$ cat config.mk
export PLATFORM = asap7
export DESIGN_NAME = sram_test_seq
export DESIGN_NICKNAME = d
export VERILOG_FILES = /design/src/rtl/sram_test_seq.sv
export SDC_FILE = /design/constraint.sdc
export NUM_CORES = 1
export LEC_CHECK = 0
export BUFFER_PORTS_ARGS = -buffer_cell BUFx4_ASAP7_75t_R
export CAP_MARGIN = 20
export CELL_PAD_IN_SITES_DETAIL_PLACEMENT = 1
export CELL_PAD_IN_SITES_GLOBAL_PLACEMENT = 2
export CORE_ASPECT_RATIO = 0.6
export CORE_MARGIN = 1.2
export CORE_UTILIZATION = 29
export CORNER = WC
export CTS_CLUSTER_SIZE = 24
export DETAILED_ROUTE_END_ITERATION = 10
export PLACE_DENSITY_LB_ADDON = 0.3
export SYNTH_ARGS = -nofsm -noshare
export SYNTH_HDL_FRONTEND = slang
export SYNTH_SLANG_ARGS = --single-unit
$ cat constraint.sdc
# times in ps, capacitances in fF
create_clock -name clk -period 770 [get_ports clk]
set_clock_uncertainty 5 [all_clocks]
set_input_delay 0 -clock clk [delete_from_list [all_inputs] [get_ports clk]]
set_output_delay 0 -clock clk [all_outputs]
set_load 5 [all_outputs]
$ cat src/rtl/sram_test_seq.sv
// March-style SRAM self-test sequencer: write/verify a seeded pattern, then its
// complement, over addresses 0..LAST_ADDR, counting mismatches.
//   state    | meaning
//   IDLE     | waiting for start after reset
//   WR_SET   | address/data set up, rw high
//   WR_PULSE | write strobe (rw low) for WAIT_CYC cycles
//   WR_REC   | write recovery, address/data still held
//   RD_ADDR  | read address presented for WAIT_CYC cycles
//   RD_CMP   | compare registered read data
//   DONE     | results valid until next start
module sram_test_seq #(
  parameter logic [18:0] LAST_ADDR = 19'h7FFFF,
  parameter int unsigned WAIT_CYC  = 2
) (
  input  logic        clk,
  input  logic        reset,
  input  logic        start,
  input  logic [7:0]  seed,
  output logic        rw,
  output logic [18:0] addr,
  output logic [7:0]  data_f2s,
  input  logic [7:0]  data_s2f_r,
  output logic        busy,
  output logic        done,
  output logic        pass,
  output logic [15:0] err_count,
  output logic [18:0] first_err_addr
);

  localparam int CW = $clog2(WAIT_CYC);
  localparam logic [CW-1:0] CNT_LOAD = CW'(WAIT_CYC - 1);

  typedef enum logic [2:0] {
    S_IDLE, S_WR_SET, S_WR_PULSE, S_WR_REC, S_RD_ADDR, S_RD_CMP, S_DONE
  } state_t;

  state_t        r_state;
  logic [1:0]    r_phase;
  logic [CW-1:0] r_cnt;
  logic [7:0]    r_seed;
  logic          r_rw;
  logic [18:0]   r_addr;
  logic [7:0]    r_data;
  logic          r_busy;
  logic          r_done;
  logic [15:0]   r_err;
  logic [18:0]   r_fea;
  logic          r_first_seen;

  logic [18:0]   w_addr_nxt;
  logic [7:0]    w_exp;
  logic          w_last;

  // Phases 2 and 3 use the complemented pattern.
  function automatic logic [7:0] f_pat(input logic [18:0] a, input logic [7:0] s,
                                       input logic inv);
    return (a[7:0] ^ s) ^ {8{inv}};
  endfunction

  assign w_addr_nxt = r_addr + 19'd1;
  assign w_exp      = f_pat(r_addr, r_seed, r_phase[1]);
  assign w_last     = (r_addr == LAST_ADDR);

  always_ff @(posedge clk or negedge reset) begin
    if (!reset) begin
      r_state      <= S_IDLE;
      r_phase      <= 2'd0;
      r_cnt        <= '0;
      r_seed       <= 8'd0;
      r_rw         <= 1'b1;
      r_addr       <= 19'd0;
      r_data       <= 8'd0;
      r_busy       <= 1'b0;
      r_done       <= 1'b0;
      r_err        <= 16'd0;
      r_fea        <= 19'd0;
      r_first_seen <= 1'b0;
    end else begin
      case (r_state)
        S_IDLE, S_DONE: begin
          if (start) begin
            r_seed       <= seed;
            r_err        <= 16'd0;
            r_fea        <= 19'd0;
            r_first_seen <= 1'b0;
            r_done       <= 1'b0;
            r_busy       <= 1'b1;
            r_phase      <= 2'd0;
            r_addr       <= 19'd0;
            r_data       <= f_pat(19'd0, seed, 1'b0);
            r_rw         <= 1'b1;
            r_state      <= S_WR_SET;
          end
        end
        S_WR_SET: begin
          r_rw    <= 1'b0;
          r_cnt   <= CNT_LOAD;
          r_state <= S_WR_PULSE;
        end
        S_WR_PULSE: begin
          if (r_cnt == '0) begin
            r_rw    <= 1'b1;
            r_state <= S_WR_REC;
          end else begin
            r_cnt <= r_cnt - 1'b1;
          end
        end
        S_WR_REC: begin
          if (w_last) begin
            r_addr  <= 19'd0;
            r_phase <= r_phase + 2'd1;
            r_cnt   <= CNT_LOAD;
            r_state <= S_RD_ADDR;
          end else begin
            r_addr  <= w_addr_nxt;
            r_data  <= f_pat(w_addr_nxt, r_seed, r_phase[1]);
            r_state <= S_WR_SET;
          end
        end
        S_RD_ADDR: begin
          if (r_cnt == '0) r_state <= S_RD_CMP;
          else             r_cnt   <= r_cnt - 1'b1;
        end
        S_RD_CMP: begin
          if (data_s2f_r != w_exp) begin
            if (r_err != 16'hFFFF) r_err <= r_err + 16'd1;
            if (!r_first_seen) begin
              r_fea        <= r_addr;
              r_first_seen <= 1'b1;
            end
          end
          if (!w_last) begin
            r_addr  <= w_addr_nxt;
            r_cnt   <= CNT_LOAD;
            r_state <= S_RD_ADDR;
          end else if (r_phase == 2'd1) begin
            r_addr  <= 19'd0;
            r_phase <= 2'd2;
            r_data  <= f_pat(19'd0, r_seed, 1'b1);
            r_state <= S_WR_SET;
          end else begin
            r_busy  <= 1'b0;
            r_done  <= 1'b1;
            r_state <= S_DONE;
          end
        end
        default: begin
          r_rw    <= 1'b1;
          r_busy  <= 1'b0;
          r_done  <= 1'b0;
          r_state <= S_IDLE;
        end
      endcase
    end
  end

  assign rw             = r_rw;
  assign addr           = r_addr;
  assign data_f2s       = r_data;
  assign busy           = r_busy;
  assign done           = r_done;
  assign pass           = r_done && (r_err == 16'd0);
  assign err_count      = r_err;
  assign first_err_addr = r_fea;

endmodule

==> results of run 1 <==
-- routing by layer --
| layer | share of wire [%] | global-route usage, % | wire [um] |
|---|---|---|---|
| M6 | 0 | 0 | 0 |
| M2 | 46 | 18.2 | 864 |
| M4 | 6.1 | 2.03 | 116 |
| M7 | 0 | 0 | 0 |
| M5 | 3.9 | 2.23 | 74 |
| M3 | 44 | 12.4 | 838 |
-- logic make-up (layout without fill, tap and decap cells) --
kind of cell	after synthesis	count (layout)	synth area share (%)
xor+xnor	31	31	6.97
flops	80	80	42.5
simple gates	123	123	16.2
buf+inv	120	223	9.61
compound gates	162	162	24.7
other cells	1	80	0.0613
-- sequential cells by signal (all words and copies together), names as in the netlist --
signal          cells
r_first_seen        1
done                1
rw                  1
r_phase             2
r_cnt               1
busy                1
data_f2s            8
r_seed              8
r_state             3
addr               19
first_err_addr     19
err_count          16
-- where the power goes --
group	switching, mW	internal [mW]
registers	0.0160	0.0896
logic	0.116	0.114
clock network	0.0363	0.0239
total	0.168	0.227
-- repair_timing --
action	in CTS	in global routing
endpoints found under the hold margin	66	0
setup buffers	0	0
hold buffers	25	0
-- cell usage in the layout (no fill, tap or decap), types with 4 or more instances in the layout --
cell type,count
INVx1,85
DFFASRHQNx1,80
BUFx2,35
OAI21x1,20
AND2x2,13
NAND2x1,8
OR4x1,9
AO21x1,55
AND4x1,6
XOR2x2,9
XNOR2x2,22
OR5x1,4
BUFx4,93
OA211x2,7
OR3x1,34
NOR2x1,16
AO32x1,11
OAI22x1,19
OR2x2,13
TIEHIx1,80
OA21x2,30
AND3x1,12
AOI21x1,12
-- worst min-delay path, stage by stage --
cell	delay, ps
BUFx2	19
BUFx2	23
BUFx2	23
BUFx4	34
BUFx5	62
-- area by class of cell --
| class | instances | area share [%] |
|---|---|---|
| Sequential cell | 80 | 34.7 |
| Tap cell | 88 | 2.94 |
| Clock buffer | 10 | 1.28 |
| Inverter | 85 | 4.25 |
| Clock inverter | 6 | 0.584 |
| Timing Repair Buffer | 122 | 13.2 |
| Multi-Input combinational cell | 316 | 39.0 |
| Tie cell | 80 | 4.00 |
-- metrics by stage --
step | power, mW | setup slack (ps) | hold slack, ps | instance area (um^2)
2_1_floorplan | 0.300 | 188 | -47.8 | 74.8
3_3_place_gp | 0.334 | 91.1 | 45.0 | 83.8
3_5_place_dp | 0.335 | 87.9 | 45.2 | 83.8
4_1_cts | 0.399 | 80.8 | 7.45 | 87.4
5_1_grt | 0.414 | 53.9 | 3.32 | 87.4
6_report | 0.396 | 75.6 | 6.04 | 87.4
-- final timing paths --
check | from | endpoint | slack, ps | depth (start not counted)
min in group clk | seed[0] | r_seed[0]$_DFFE_PN0P_ | 16 | 5
worst min-delay path | reset | r_phase[1]$_DFFE_PN0P_ | 6 | 5
worst min register to register | first_err_addr[7]$_DFFE_PN0P_ | first_err_addr[7]$_DFFE_PN0P_ | 79 | 1
worst max-delay path | err_count[3]$_DFFE_PN0P_ | err_count[7]$_DFFE_PN0P_ | 76 | 8
worst max register to register | err_count[3]$_DFFE_PN0P_ | err_count[7]$_DFFE_PN0P_ | 76 | 8
max in group asynchronous | reset | rw$_DFFE_PN1P_ | 678 | 5
==> results.cfg, run 1 <==
[outcome]
status = finished, final reports clean

[power_and_ir_drop]
vdd_drop_max_mv = 1.37
power-per-cell-area_nw_per_um2 = 4530
p_leak_nw = 1040

[yosys]
netlist_area_um2 = 71.3
synth_top_area_cell = DFFASRHQNx1
synth.ff_latch_count = 80
synth_commonest_cells = 85 x INVx1, 80 x DFFASRHQNx1, 55 x AO21x1, 34 x OR3x1, 30 x OA21x2
synth.avg_cell_area_um2 = 0.138
yosysMostFrequentCell = INVx1
synth_seq_area_share_pct = 42.5
synthArstFlopShare_pct = 100
yosys_warnings = 1
yosys_most_used_dff = DFFASRHQNx1
yosys-top-cells-area = DFFASRHQNx1 43%, AO21x1 6.7%, INVx1 5.2%
ys_types = 32
syn_inst = 517
netlist.area_leader.share_pct = 42.5

[timing]
max_freq_ghz = 1.44
worst_pin_slew_ps = 235
setup_violations = 0
slew_headroom_pct = 26.5
drv_slew = 0
tns_ps = 0
rsz0062_at_grt = false
final_hold_viol_count = 0
layout_min_cycle_time_ps = 694
finalCritPeriodShare_pct = 90.2

[clock_tree]
cts_root_buffer = BUFx4
cts_tree = built
cts_made_buffers = 9
cts-htree-levels = 3
clk_pin_slew_ps = 43
cts_buffer_depth = 2
clock_latency_ps = 98
numClockSinks = 80

[die]
die_width_um = 22.6
start_util_pct = 29.7
fp-row-count = 44
die_area_um2 = 329
die_h_um = 14.5
io_pins = 85
core_area_um2 = 240

[cells_and_area]
utilization_pct = 36.4
nFillCells = 1426
fin_cells = 787
multi_input_area_um2 = 34.1
seqCellArea_um2 = 30.3
syn2layout_area_growth_pct = 22.5
drive_gt1_share_pct = 33.3
antenna_cells = 0
final_net_count = 713

[run]
cap_viol_max_count = 0

[critical_path]
crit_arrival_ps = 779
slowest_delay_ps = 136
criticalPathCategory = flip-flop to flip-flop
crit_buf_inv = 1
cp-end-kind = flip-flop
start_kind = flip-flop
critPathRequiredTime_ps = 854
crit_chain = OR5x1, OR3x1, OR4x1, NAND2x1, AO21x1, BUFx2, NOR2x1, AO22x1
critPathTopFamily = simple AND/OR/NAND/NOR gates
crit_path_max_fanout = 11
cp_slowest_cell = DFFASRHQNx1

[placement]
dp.cells = 746
post-dp-hpwl_mm = 1.41
place_congestion = 0.565
port_buffers = 84

[drt]
viasPerCell = 7.11
drc = 0
drt_iter0_markers = 144
dr.pass1.iters = 4
routed_wl_mm = 1.89
via_count = 5598
wl_per_cell_um = 2.41
final_antenna_net_count = 0

[global_routing]
grt_pass1_wl_mm = 2.92
grt_overflow = 0
grt_pass1_vias = 5267
grt_max_degree = 48
grt.total_usage_pct = 7.10

[worst_hold_path]
min_path_type = primary input to async pin
No activity file was read; power rests on OpenSTA's default activity.
==> run 2: changes to the inputs <==
Clock period 770 ps to 740 ps, I/O delays scaled along.
==> run 2 against run 1 <==
Effect of this change: combinational power is 5% higher; largest power group unchanged; cell count rose by 0.38%; clock power up 4.2%; sequential share of layout area shrank 0.11 points; power rose by 4.9%; die area is the same; critical path depth is 1 lower; wire length increased by 0.48%; worst setup slack got worse by 14 ps; first-iteration DRC count down 17%; critical endpoint is now data_f2s[1]$_DFFE_PN0P_; maximum frequency rose by 2.3%.
==> results.cfg, run 2 (synthesis gave the netlist of run 1 again) <==
[outcome]
status = finished, final reports clean

[die]
die_width_um = 22.6
start_util_pct = 29.7
die_area_um2 = 329
die_h_um = 14.5
fp-row-count = 44
io_pins = 85
core_area_um2 = 240

[drt]
wl_m4_um = 118
wl_m2_um = 869
routed_wl_mm = 1.90
dr.pass1.iters = 4
wl_per_cell_um = 2.41
final_antenna_net_count = 0
viasPerCell = 7.18
drc = 0
wl_m3_um = 840
via_count = 5672
drt_iter0_markers = 120

[power_and_ir_drop]
power_uw = 415
power-per-cell-area_nw_per_um2 = 4740
vdd_drop_max_mv = 1.45
p_leak_nw = 1050

[cells_and_area]
syn2layout_area_growth_pct = 22.9
layout_common_cells = 93 x BUFx4, 85 x INVx1, 80 x DFFASRHQNx1, 80 x TIEHIx1, 55 x AO21x1
antenna_cells = 0
layout_commonest_cell = BUFx4
fin_cells = 790
final_net_count = 717
drive_gt1_share_pct = 33.6

[critical_path]
rrSetupSlack_ps = 61
r2r_cells = 7
start_kind = flip-flop
r2r-end = data_f2s[1]$_DFFE_PN0P_
cp-end-kind = flip-flop
crit_arrival_ps = 741
critPathRequiredTime_ps = 802
rr_startpoint = addr[3]$_DFFE_PN0P_
crit_path_max_fanout = 10
criticalPathCategory = flip-flop to flip-flop

[timing]
max_freq_ghz = 1.47
tns_ps = 0
slew_headroom_pct = 28.7
final_hold_viol_count = 0
setup_violations = 0
layout_min_cycle_time_ps = 679
rsz0062_at_grt = false
postLayoutSetupSlackWorst_ps = 61.4
worst_pin_slew_ps = 228
finalCritPeriodShare_pct = 91.7
drv_slew = 0

[worst_hold_path]
min_path_type = primary input to async pin

[clock_tree]
cts_buffer_depth = 2
cts_tree = built
clock_latency_ps = 95
clk_pin_slew_ps = 39
cts_made_buffers = 9
cts_root_buffer = BUFx4
numClockSinks = 80
cts-htree-levels = 3

[global_routing]
grt_pass1_wl_mm = 2.89
grt_overflow = 0
grt_max_degree = 49
grt_pass1_vias = 5232
grt.total_usage_pct = 6.98

[placement]
preCtsSetupSlack_ps = 79.2
place_congestion = 0.562
port_buffers = 84
dp.cells = 750
post-dp-hpwl_mm = 1.41

[run]
cap_viol_max_count = 0
-- run 2: changes by cell type in the layout (fill, tap and decap cells not counted) --
cell | previous run | this run
BUFx2 | 35 | 40
INVx3 | 3 | 1
INVx5 | 2 | 0
BUFx3 | 0 | 1
BUFx8 | 1 | 2
-- run 2: how the worst max path moves through the flow --
stage / startpoint / endpoint / slack, ps
after floorplan: err_count[3]$_DFFE_PN0P_ / err_count[10]$_DFFE_PN0P_ / 158
after global placement: addr[3]$_DFFE_PN0P_ / data_f2s[1]$_DFFE_PN0P_ / 80
after detailed placement: addr[3]$_DFFE_PN0P_ / data_f2s[1]$_DFFE_PN0P_ / 79
after CTS: addr[3]$_DFFE_PN0P_ / data_f2s[1]$_DFFE_PN0P_ / 70
after global routing: addr[3]$_DFFE_PN0P_ / data_f2s[1]$_DFFE_PN0P_ / 45
final: addr[3]$_DFFE_PN0P_ / data_f2s[1]$_DFFE_PN0P_ / 61
-- run 2: area by class of cell --
| cell class | count | area (um^2) |
|---|---|---|
| tie | 80 | 3.50 |
| fill | 1459 | 152 |
| clock buffer | 13 | 1.44 |
| clock inverter | 2 | 0.160 |
| multi-input combinational | 316 | 34.1 |
| sequential | 80 | 30.3 |
| inverter | 85 | 3.72 |
| tap | 88 | 2.57 |
| timing repair buffer | 126 | 11.9 |
-- run 2: power breakdown --
group	leakage [nW]	internal, mW	switching, mW
Sequential	160	0.0933	0.0175
Combinational	862	0.120	0.121
Clock	26.8	0.0281	0.0345
Total	1050	0.241	0.173
-- run 2: timing repair --
| action | 4_1_cts | 5_1_grt |
|---|---|---|
| setup buffers | 0 | 0 |
| hold buffers | 25 | 0 |
| hold endpoints to repair | 66 | 0 |
-- run 2: metal layers --
metal,vias up,track usage (%),share of wire (%)
M1,2035,-,-
M2,3273,17.9,46
M3,285,12.4,44
M4,79,1.74,6.2
M5,0,2.10,3.9
M6,0,0,0
M7,-,0,0
-- run 2: per-stage QoR --
step / cell area [um^2] / hold slack (ps) / utilization [%]
global placement: 84.2 / 44.9 / 35.1
detailed placement: 84.2 / 45.1 / 35.1
global route: 87.7 / 10.7 / 36.5
CTS: 87.7 / 12.2 / 36.5
finish: 87.7 / 16.8 / 36.5
floorplan: 74.8 / -47.8 / -
-- run 2: worst max-delay path: stages, from the launching register on --
cell and delay (ps):
DFFASRHQNx1 147, OR3x1 76, OR5x1 99, BUFx2 58
OR2x2 46, AO21x1 74, NOR2x1 79, OA21x2 57
